==> src/rtl/store_buffer_if.sv <==
// Request/response and memory-port bundle for the store buffer.
// The slave modport is the buffer's view; the master modport is the view of
// whatever surrounds it (handler on the request side, memory on the mem side).
interface store_buffer_if #(
  parameter int unsigned ADDR_W = 32,
  parameter int unsigned DATA_W = 32
);
  // Handler request stream
  logic                  req_valid;
  logic                  req_ready;
  logic                  req_we;
  logic [ADDR_W-1:0]     req_addr;
  logic [DATA_W-1:0]     req_wdata;
  logic [DATA_W/8-1:0]   req_wstrb;

  // Load response
  logic                  rsp_valid;
  logic [DATA_W-1:0]     rsp_rdata;

  // Data memory port
  logic                  mem_req_valid;
  logic                  mem_req_ready;
  logic                  mem_we;
  logic [ADDR_W-1:0]     mem_addr;
  logic [DATA_W-1:0]     mem_wdata;
  logic [DATA_W/8-1:0]   mem_wstrb;
  logic                  mem_rsp_valid;
  logic [DATA_W-1:0]     mem_rdata;

  modport slave (
    input  req_valid, req_we, req_addr, req_wdata, req_wstrb,
    input  mem_req_ready, mem_rsp_valid, mem_rdata,
    output req_ready, rsp_valid, rsp_rdata,
    output mem_req_valid, mem_we, mem_addr, mem_wdata, mem_wstrb
  );

  modport master (
    output req_valid, req_we, req_addr, req_wdata, req_wstrb,
    output mem_req_ready, mem_rsp_valid, mem_rdata,
    input  req_ready, rsp_valid, rsp_rdata,
    input  mem_req_valid, mem_we, mem_addr, mem_wdata, mem_wstrb
  );
endinterface

==> src/rtl/store_buffer.sv <==
// Posted-write store buffer: stores are queued and drained to memory in the
// background, loads that hit a fully-written queued word are forwarded, and
// load misses go straight to memory while draining is paused.
module store_buffer #(
  parameter int unsigned DEPTH  = 4,
  parameter int unsigned ADDR_W = 32,
  parameter int unsigned DATA_W = 32
) (
  input  logic          clk,
  input  logic          reset,
  store_buffer_if.slave bus,
  output logic          empty
);

  localparam int unsigned PTR_W  = $clog2(DEPTH);
  localparam int unsigned CNT_W  = PTR_W + 1;
  localparam int unsigned WA_W   = ADDR_W - 2;
  localparam int unsigned STRB_W = DATA_W / 8;

  typedef enum logic [1:0] {
    IDLE    = 2'd0,
    LD_REQ  = 2'd1,
    LD_WAIT = 2'd2,
    LD_RESP = 2'd3
  } state_t;

  // Control state
  state_t              state_q,     state_d;
  logic [PTR_W-1:0]    wr_ptr_q,    wr_ptr_d;
  logic [PTR_W-1:0]    rd_ptr_q,    rd_ptr_d;
  logic [CNT_W-1:0]    count_q,     count_d;
  logic [WA_W-1:0]     ld_addr_q,   ld_addr_d;
  logic [DATA_W-1:0]   rsp_rdata_q, rsp_rdata_d;

  // Entry storage
  logic [WA_W-1:0]     addr_q [DEPTH];
  logic [WA_W-1:0]     addr_d [DEPTH];
  logic [DATA_W-1:0]   data_q [DEPTH];
  logic [DATA_W-1:0]   data_d [DEPTH];
  logic [STRB_W-1:0]   strb_q [DEPTH];
  logic [STRB_W-1:0]   strb_d [DEPTH];

  // Request decode and match results
  logic [WA_W-1:0]     req_word;
  logic                hit;
  logic                hit_full;
  logic [DATA_W-1:0]   hit_data;
  logic                drain_active;
  logic                pop;
  logic                ready;
  logic                push;
  logic                ld_accept;
  logic [1:0]          unused_addr_lsb;

  assign req_word        = bus.req_addr[ADDR_W-1:2];
  assign unused_addr_lsb = bus.req_addr[1:0];

  // Youngest-match search over valid entries, walking oldest to youngest so
  // the last match seen wins.
  always_comb begin
    hit      = 1'b0;
    hit_full = 1'b0;
    hit_data = '0;
    for (int unsigned k = 0; k < DEPTH; k++) begin
      if ((CNT_W'(k) < count_q) &&
          (addr_q[rd_ptr_q + PTR_W'(k)] == req_word)) begin
        hit      = 1'b1;
        hit_full = &strb_q[rd_ptr_q + PTR_W'(k)];
        hit_data = data_q[rd_ptr_q + PTR_W'(k)];
      end
    end
  end

  // Drain eligibility, request acceptance and handshake qualifiers.
  // A store may be accepted while full only when the head pops in the same
  // cycle, so ready depends combinationally on mem_req_ready in that case.
  always_comb begin
    drain_active = ((state_q == IDLE) || (state_q == LD_RESP)) &&
                   (count_q != '0);
    pop          = drain_active && bus.mem_req_ready;
    ready        = 1'b0;
    if (!reset && (state_q == IDLE)) begin
      if (bus.req_we) begin
        ready = (count_q < CNT_W'(DEPTH)) || pop;
      end else begin
        ready = !hit || hit_full;
      end
    end
    push      = bus.req_valid && ready && bus.req_we;
    ld_accept = bus.req_valid && ready && !bus.req_we;
  end

  // Next-state for pointers, count and entry storage.
  always_comb begin
    wr_ptr_d = wr_ptr_q;
    rd_ptr_d = rd_ptr_q;
    count_d  = count_q;
    addr_d   = addr_q;
    data_d   = data_q;
    strb_d   = strb_q;
    if (push) begin
      addr_d[wr_ptr_q] = req_word;
      data_d[wr_ptr_q] = bus.req_wdata;
      strb_d[wr_ptr_q] = bus.req_wstrb;
      wr_ptr_d         = wr_ptr_q + 1'b1;
    end
    if (pop) begin
      rd_ptr_d = rd_ptr_q + 1'b1;
    end
    if (push && !pop) begin
      count_d = count_q + 1'b1;
    end else if (!push && pop) begin
      count_d = count_q - 1'b1;
    end
  end

  // Load FSM next-state: hits go straight to the response, misses fetch.
  always_comb begin
    state_d     = state_q;
    ld_addr_d   = ld_addr_q;
    rsp_rdata_d = rsp_rdata_q;
    unique case (state_q)
      IDLE: begin
        if (ld_accept) begin
          if (hit) begin
            rsp_rdata_d = hit_data;
            state_d     = LD_RESP;
          end else begin
            ld_addr_d = req_word;
            state_d   = LD_REQ;
          end
        end
      end
      LD_REQ: begin
        if (bus.mem_req_ready) begin
          state_d = LD_WAIT;
        end
      end
      LD_WAIT: begin
        if (bus.mem_rsp_valid) begin
          rsp_rdata_d = bus.mem_rdata;
          state_d     = LD_RESP;
        end
      end
      LD_RESP: begin
        state_d = IDLE;
      end
      default: begin
        state_d = IDLE;
      end
    endcase
  end

  // Control registers.
  always_ff @(posedge clk or posedge reset) begin
    if (reset) begin
      state_q     <= IDLE;
      wr_ptr_q    <= '0;
      rd_ptr_q    <= '0;
      count_q     <= '0;
      ld_addr_q   <= '0;
      rsp_rdata_q <= '0;
    end else begin
      state_q     <= state_d;
      wr_ptr_q    <= wr_ptr_d;
      rd_ptr_q    <= rd_ptr_d;
      count_q     <= count_d;
      ld_addr_q   <= ld_addr_d;
      rsp_rdata_q <= rsp_rdata_d;
    end
  end

  // Entry storage registers.
  always_ff @(posedge clk or posedge reset) begin
    if (reset) begin
      for (int unsigned i = 0; i < DEPTH; i++) begin
        addr_q[i] <= '0;
        data_q[i] <= '0;
        strb_q[i] <= '0;
      end
    end else begin
      addr_q <= addr_d;
      data_q <= data_d;
      strb_q <= strb_d;
    end
  end

  // Memory port mux: the pending read owns the port in LD_REQ, otherwise the
  // FIFO head is offered whenever draining is allowed.
  always_comb begin
    bus.mem_req_valid = 1'b0;
    bus.mem_we        = 1'b0;
    bus.mem_addr      = '0;
    bus.mem_wdata     = '0;
    bus.mem_wstrb     = '0;
    if (state_q == LD_REQ) begin
      bus.mem_req_valid = 1'b1;
      bus.mem_addr      = {ld_addr_q, 2'b00};
    end else if (drain_active) begin
      bus.mem_req_valid = 1'b1;
      bus.mem_we        = 1'b1;
      bus.mem_addr      = {addr_q[rd_ptr_q], 2'b00};
      bus.mem_wdata     = data_q[rd_ptr_q];
      bus.mem_wstrb     = strb_q[rd_ptr_q];
    end
  end

  // Handler-side outputs.
  always_comb begin
    bus.req_ready = ready;
    bus.rsp_valid = (state_q == LD_RESP);
    bus.rsp_rdata = rsp_rdata_q;
    empty         = (count_q == '0);
  end

endmodule
==> src/flat_wrapper.sv <==
// flat-port wrapper written by rule: the top's interface ports become plain ports
module store_buffer_flat 
#(
  parameter int unsigned DEPTH  = 4,
  parameter int unsigned ADDR_W = 32,
  parameter int unsigned DATA_W = 32
)
  (clk, reset, empty, bus_req_valid, bus_req_we, bus_req_addr, bus_req_wdata, bus_req_wstrb, bus_mem_req_ready, bus_mem_rsp_valid, bus_mem_rdata, bus_req_ready, bus_rsp_valid, bus_rsp_rdata, bus_mem_req_valid, bus_mem_we, bus_mem_addr, bus_mem_wdata, bus_mem_wstrb);
  store_buffer_if #(.ADDR_W(ADDR_W), .DATA_W(DATA_W)) bus_i ();
  input  logic clk;
  input  logic reset;
  output logic empty;
  input wire logic [$bits(bus_i.req_valid)-1:0] bus_req_valid;
  input wire logic [$bits(bus_i.req_we)-1:0] bus_req_we;
  input wire logic [$bits(bus_i.req_addr)-1:0] bus_req_addr;
  input wire logic [$bits(bus_i.req_wdata)-1:0] bus_req_wdata;
  input wire logic [$bits(bus_i.req_wstrb)-1:0] bus_req_wstrb;
  input wire logic [$bits(bus_i.mem_req_ready)-1:0] bus_mem_req_ready;
  input wire logic [$bits(bus_i.mem_rsp_valid)-1:0] bus_mem_rsp_valid;
  input wire logic [$bits(bus_i.mem_rdata)-1:0] bus_mem_rdata;
  output wire logic [$bits(bus_i.req_ready)-1:0] bus_req_ready;
  output wire logic [$bits(bus_i.rsp_valid)-1:0] bus_rsp_valid;
  output wire logic [$bits(bus_i.rsp_rdata)-1:0] bus_rsp_rdata;
  output wire logic [$bits(bus_i.mem_req_valid)-1:0] bus_mem_req_valid;
  output wire logic [$bits(bus_i.mem_we)-1:0] bus_mem_we;
  output wire logic [$bits(bus_i.mem_addr)-1:0] bus_mem_addr;
  output wire logic [$bits(bus_i.mem_wdata)-1:0] bus_mem_wdata;
  output wire logic [$bits(bus_i.mem_wstrb)-1:0] bus_mem_wstrb;
  assign bus_i.req_valid = bus_req_valid;
  assign bus_i.req_we = bus_req_we;
  assign bus_i.req_addr = bus_req_addr;
  assign bus_i.req_wdata = bus_req_wdata;
  assign bus_i.req_wstrb = bus_req_wstrb;
  assign bus_i.mem_req_ready = bus_mem_req_ready;
  assign bus_i.mem_rsp_valid = bus_mem_rsp_valid;
  assign bus_i.mem_rdata = bus_mem_rdata;
  assign bus_req_ready = bus_i.req_ready;
  assign bus_rsp_valid = bus_i.rsp_valid;
  assign bus_rsp_rdata = bus_i.rsp_rdata;
  assign bus_mem_req_valid = bus_i.mem_req_valid;
  assign bus_mem_we = bus_i.mem_we;
  assign bus_mem_addr = bus_i.mem_addr;
  assign bus_mem_wdata = bus_i.mem_wdata;
  assign bus_mem_wstrb = bus_i.mem_wstrb;
  store_buffer #(.DEPTH(DEPTH), .ADDR_W(ADDR_W), .DATA_W(DATA_W)) u_core (.clk(clk), .reset(reset), .bus(bus_i), .empty(empty));
endmodule
==> config.mk <==
export PLATFORM = asap7
export DESIGN_NAME = store_buffer_flat
export DESIGN_NICKNAME = d
export VERILOG_FILES = /design/src/rtl/store_buffer_if.sv /design/src/rtl/store_buffer.sv /design/src/flat_wrapper.sv
export SDC_FILE = /design/constraint.sdc
export NUM_CORES = 1
export LEC_CHECK = 0
export ABC_AREA = 1
export CORE_UTILIZATION = 50
export CORNER = TC
export DETAILED_ROUTE_END_ITERATION = 10
export DONT_BUFFER_PORTS = 1
export PLACE_DENSITY = 0.77
export SLEW_MARGIN = 20
export SYNTH_ARGS = -nofsm -noshare
export SYNTH_HDL_FRONTEND = slang
export SYNTH_SLANG_ARGS = --single-unit
==> constraint.sdc <==
# times in ps, capacitances in fF
create_clock -name clk -period 1860 [get_ports clk]
set_input_delay 0 -clock clk [delete_from_list [all_inputs] [get_ports clk]]
set_output_delay 0 -clock clk [all_outputs]
set_load 2 [all_outputs]
==> results.rst <==
.. list-table::
   :header-rows: 1

   * - Metric
     - Value
   * - Outcome
     - finished clean
   * - Average routed wire per standard cell
     - roughly 2.3 um
   * - Global Route Usage Sum
     - 13.3%
   * - Worst EP arrival
     - ~1300 ps
   * - Main combinational cell family by area after synthesis
     - simple AND/OR/NAND/NOR gates
   * - Number of inserted diodes
     - 0
   * - Number of buffers added for setup after CTS
     - 0
   * - Via count
     - roughly 39000
   * - Quantity of I/O buffers inserted on ports
     - 0
   * - Power per unit of standard cell area
     - about 4700 nW/um^2
   * - Endpoints failing setup
     - 0
   * - Final cycle utilization of the critical path
     - between 60 and 70%
   * - Floorplan die area
     - around 1100 sq um
   * - Number of warning messages in the yosys log
     - 1
   * - Count of clock tree sinks
     - around 340
   * - Topmost layer with routed signal wires
     - M6
   * - Share of synthesized area occupied by flip-flops and latches
     - 26.6%
   * - Mapped Cells
     - between 4000 and 5000
   * - Cell chosen for the clock root
     - BUFx8_ASAP7_75t_R
   * - TritonCTS clock tree
     - done
   * - Count of pins over their slew limit
     - 0
   * - Setup repair after global routing missed its margin
     - false
   * - Hold wc startpoint
     - bus_req_addr[11]
   * - Sum of overflow across all layers after global routing
     - 0
   * - Min Hold Slack
     - slightly below 5 ps
   * - Number of buffers on the longest clock path
     - 3
   * - Synth-to-Final Area Change
     - 14.0%
   * - DRT Wirelength
     - 12200 um
   * - Iteration-0 DRC Markers
     - ~750
   * - DRT antenna net count
     - 0
   * - Cell type with the largest total area after synthesis
     - DFFASRHQNx1_ASAP7_75t_R
   * - Ys flop type
     - DFFASRHQNx1_ASAP7_75t_R
   * - Die Wd
     - between 30 and 40 um
   * - Total negative slack
     - 0 ps
   * - Post-synthesis sequential element count
     - around 340
   * - Dpl hpwl
     - 7740 um
   * - Critical path start-end classification
     - register to register
   * - Clock insertion delay at the later pin of the skew report
     - around 100 ps
   * - First-pass GRT wire length
     - ~19000 um
   * - Skew final
     - between 10 and 15 ps
   * - Crit path launch type
     - register
   * - Worst setup slack for register-to-register paths
     - about 670 ps
   * - Worst r2r src
     - u_core.rd_ptr_q[0]
   * - Total clock buffers created by CTS
     - 22
   * - Instance count along the most critical hold path
     - 6
   * - Vias/cell
     - 7.30
   * - Length of routed wiring on M2
     - roughly 4000 um
   * - Num ports
     - roughly 210
   * - First drt pass iteration count
     - 4
   * - Placement Rows
     - around 110
   * - Dominant cells by area after synthesis
     - DFFASRHQNx1_ASAP7_75t_R, NOR2x1_ASAP7_75t_R, NAND2x1_ASAP7_75t_R
   * - Post-synthesis simple-gate area fraction
     - between 30% and 40%
   * - Relative max-transition margin
     - 6.83%
   * - Worst path required time
     - between 1500 and 2000 ps
   * - Cells on worst reg2reg path
     - 24
   * - Post-synthesis instance area
     - about 480 sq um
   * - Vias in the first global route
     - 34900
   * - Final Hold Fails
     - 0
   * - Die H
     - between 30 and 40 um
   * - Worst R2R End
     - u_core.ld_addr_q[13]
   * - Last weighted congestion value of the routability-driven placer
     - ~0.6
   * - Xor/xnor cell area share of the yosys netlist
     - less than 1%
   * - Worst hold path endpoint
     - u_core.addr_q[69]
   * - Share of post-route cells with drive strength above 1
     - approximately 22%
   * - Adder-cell area share of the yosys netlist
     - 0%
   * - M4 wire length
     - 1760 um
   * - Initial cell density of the core
     - about half
   * - Largest net degree at the start of global routing
     - between 100 and 150
   * - Leak Pwr
     - roughly 380 nW
   * - Tmin final
     - 1185 ps
   * - Clock transition time at the flip-flop clock pins of the worst setup and hold paths
     - roughly 17 ps
   * - Synthesized area per cell
     - 0.115 sq um
   * - Area share of the leading cell type in the synthesized netlist
     - approximately a quarter
   * - Reported max-cap violation count
     - 0
   * - Least-Margin Pin Slew
     - between 200 and 300 ps
   * - Worst-path maximum fanout
     - ~120
   * - Tightest Hold Check Type
     - input pin to register
   * - Post-synthesis async set-or-reset flop share
     - between 90% and 100%
   * - Largest vdd supply drop
     - roughly 0.0023 V
   * - Area fraction in compound gates after synthesis
     - between 20% and 30%
   * - Number of levels in the clock H-tree
     - 1
   * - DR WL M3
     - slightly above 6000 um
   * - Max frequency
     - between 800 and 900 MHz
   * - Core area
     - roughly 950 sq um
   * - Layout Nets
     - between 5000 and 6000
   * - Distinct cells, synth
     - 35
   * - Critical Path Sink Type
     - register
   * - DRC violations left
     - 0
==> layout make-up <==
| cell class | instances | area (sq um) |
|---|---|---|
| multi-input combinational | 3219 | 312 |
| timing repair buffer | 775 | 59.4 |
| sequential | 335 | 127 |
| tap | 286 | 8.34 |
| clock buffer | 26 | 7.17 |
| inverter | 299 | 13.3 |
| fill | 4833 | 405 |
| tie | 337 | 14.7 |
| clock inverter | 11 | 1.50 |
==> routing by layer <==
| layer | vias up | GRT usage (%) |
|---|---|---|
| M6 | 0 | 0 |
| M7 | - | 0 |
| M2 | 21000 | 31.0 |
| M4 | 175 | 2.96 |
| M3 | 2739 | 29.0 |
| M5 | 2 | 1.54 |
| M1 | 14700 | - |
==> critical path, cell delays in order (launching register included) <==
cell	delay (ps)
DFFASRHQNx1_ASAP7_75t_R	66
BUFx6f_ASAP7_75t_R	72
XOR2x2_ASAP7_75t_R	139
BUFx6f_ASAP7_75t_R	59
BUFx24_ASAP7_75t_R	52
NAND2x1_ASAP7_75t_R	25
AOI21x1_ASAP7_75t_R	27
NOR2x1_ASAP7_75t_R	18
NAND2x1_ASAP7_75t_R	16
NOR2x1_ASAP7_75t_R	14
NAND2x1_ASAP7_75t_R	15
NOR2x1_ASAP7_75t_R	17
NAND2x2_ASAP7_75t_R	13
BUFx3_ASAP7_75t_R	68
INVx3_ASAP7_75t_R	85
NOR2x1_ASAP7_75t_R	27
OAI21x1_ASAP7_75t_R	16
AOI21x1_ASAP7_75t_R	38
NAND3x2_ASAP7_75t_R	24
NOR2x2_ASAP7_75t_R	73
BUFx3_ASAP7_75t_R	76
NAND2x1_ASAP7_75t_R	18
BUFx2_ASAP7_75t_R	27
OAI21x1_ASAP7_75t_R	8
BUFx2_ASAP7_75t_R	26
==> registers in the layout (all words and copies together), names as in the netlist <==
name and cells:
u_core.data_q 128, u_core.addr_q 120, u_core.bus.rsp_rdata 32, u_core.ld_addr_q 30
u_core.strb_q 16, u_core.count_q 3, u_core.rd_ptr_q 2, u_core.state_q 2
u_core.wr_ptr_q 2
==> kinds of logic after synthesis <==
| family | after synthesis |
|---|---|
| AO/OA/AOI/OAI | 1354 |
| XOR/XNOR | 14 |
| flip-flops | 335 |
| AND/OR/NAND/NOR | 1851 |
| other | 2 |
| buffers and inverters | 605 |
==> through the flow <==
step           setup slack, ps  utilization [%]  total power, mW  std cells  area [sq um]
3_5_place_dp               756             50.6             2.26       4518           480
2_1_floorplan              435                -             2.12       4496           491
4_1_cts                    711             57.1             2.51       5283           542
5_1_grt                    653             57.3             2.64       5288           544
3_3_place_gp               759             50.6             2.24       4518           480
6_report                   675             57.3             2.55       5288           544
==> cell usage in the layout, fill, tap and decap left out, types with 25 or more instances in the layout <==
cell type,instances
OAI21x1_ASAP7_75t_R,348
AO21x1_ASAP7_75t_R,558
NOR2x1_ASAP7_75t_R,830
DFFASRHQNx1_ASAP7_75t_R,335
NAND2x1_ASAP7_75t_R,671
OR2x2_ASAP7_75t_R,25
INVx1_ASAP7_75t_R,295
AOI21x1_ASAP7_75t_R,365
AND2x2_ASAP7_75t_R,192
BUFx3_ASAP7_75t_R,25
OA21x2_ASAP7_75t_R,39
NAND3x1_ASAP7_75t_R,57
AND3x1_ASAP7_75t_R,33
TIEHIx1_ASAP7_75t_R,335
BUFx2_ASAP7_75t_R,730
==> timing repair <==
action	4_1_cts	5_1_grt
setup endpoints to repair	0	0
hold endpoints to repair	525	0
hold buffers	728	0
resized for setup	0	0
==> worst max-delay path by stage <==
stage | slack [ps] | start | end | depth (start not counted)
after floorplan | 435 | reset | u_core.addr_q[13] | 10
after global placement | 759 | u_core.rd_ptr_q[0] | u_core.ld_addr_q[2] | 21
after detailed placement | 756 | u_core.rd_ptr_q[0] | u_core.ld_addr_q[13] | 21
after CTS | 711 | u_core.rd_ptr_q[0] | u_core.ld_addr_q[2] | 23
after global routing | 653 | u_core.rd_ptr_q[0] | u_core.ld_addr_q[2] | 24
final | 675 | u_core.rd_ptr_q[0] | u_core.ld_addr_q[13] | 24
==> cell usage after synthesis (4+ instances only) <==
master                     n
OR3x1_ASAP7_75t_R         11
NOR3x1_ASAP7_75t_R        10
OAI22x1_ASAP7_75t_R       19
XOR2x2_ASAP7_75t_R        12
BUFx2_ASAP7_75t_R        211
OR2x2_ASAP7_75t_R         25
INVx1_ASAP7_75t_R        297
BUFx4f_ASAP7_75t_R        16
OA21x2_ASAP7_75t_R        39
NAND2x2_ASAP7_75t_R       14
AND3x1_ASAP7_75t_R        33
OR5x1_ASAP7_75t_R          4
NOR2x1_ASAP7_75t_R       830
AOI21x1_ASAP7_75t_R      365
OAI21x1_ASAP7_75t_R      348
AO22x1_ASAP7_75t_R        10
BUFx4_ASAP7_75t_R         10
NAND2x1_ASAP7_75t_R      671
NAND3x1_ASAP7_75t_R       57
DFFASRHQNx1_ASAP7_75t_R  335
BUFx3_ASAP7_75t_R         66
AND2x2_ASAP7_75t_R       192
AO21x1_ASAP7_75t_R       558
AO32x1_ASAP7_75t_R        14
==> where the power goes <==
| part | switching [mW] | leakage, nW | total (mW) | internal [mW] |
|---|---|---|---|---|
| clock | 0.0852 | 12.6 | 0.170 | 0.0846 |
| sequential | 0.127 | 61.7 | 0.493 | 0.366 |
| combinational | 1.13 | 307 | 1.88 | 0.751 |
| total | 1.34 | 382 | 2.55 | 1.20 |
Power figures use the tool's default switching activity.
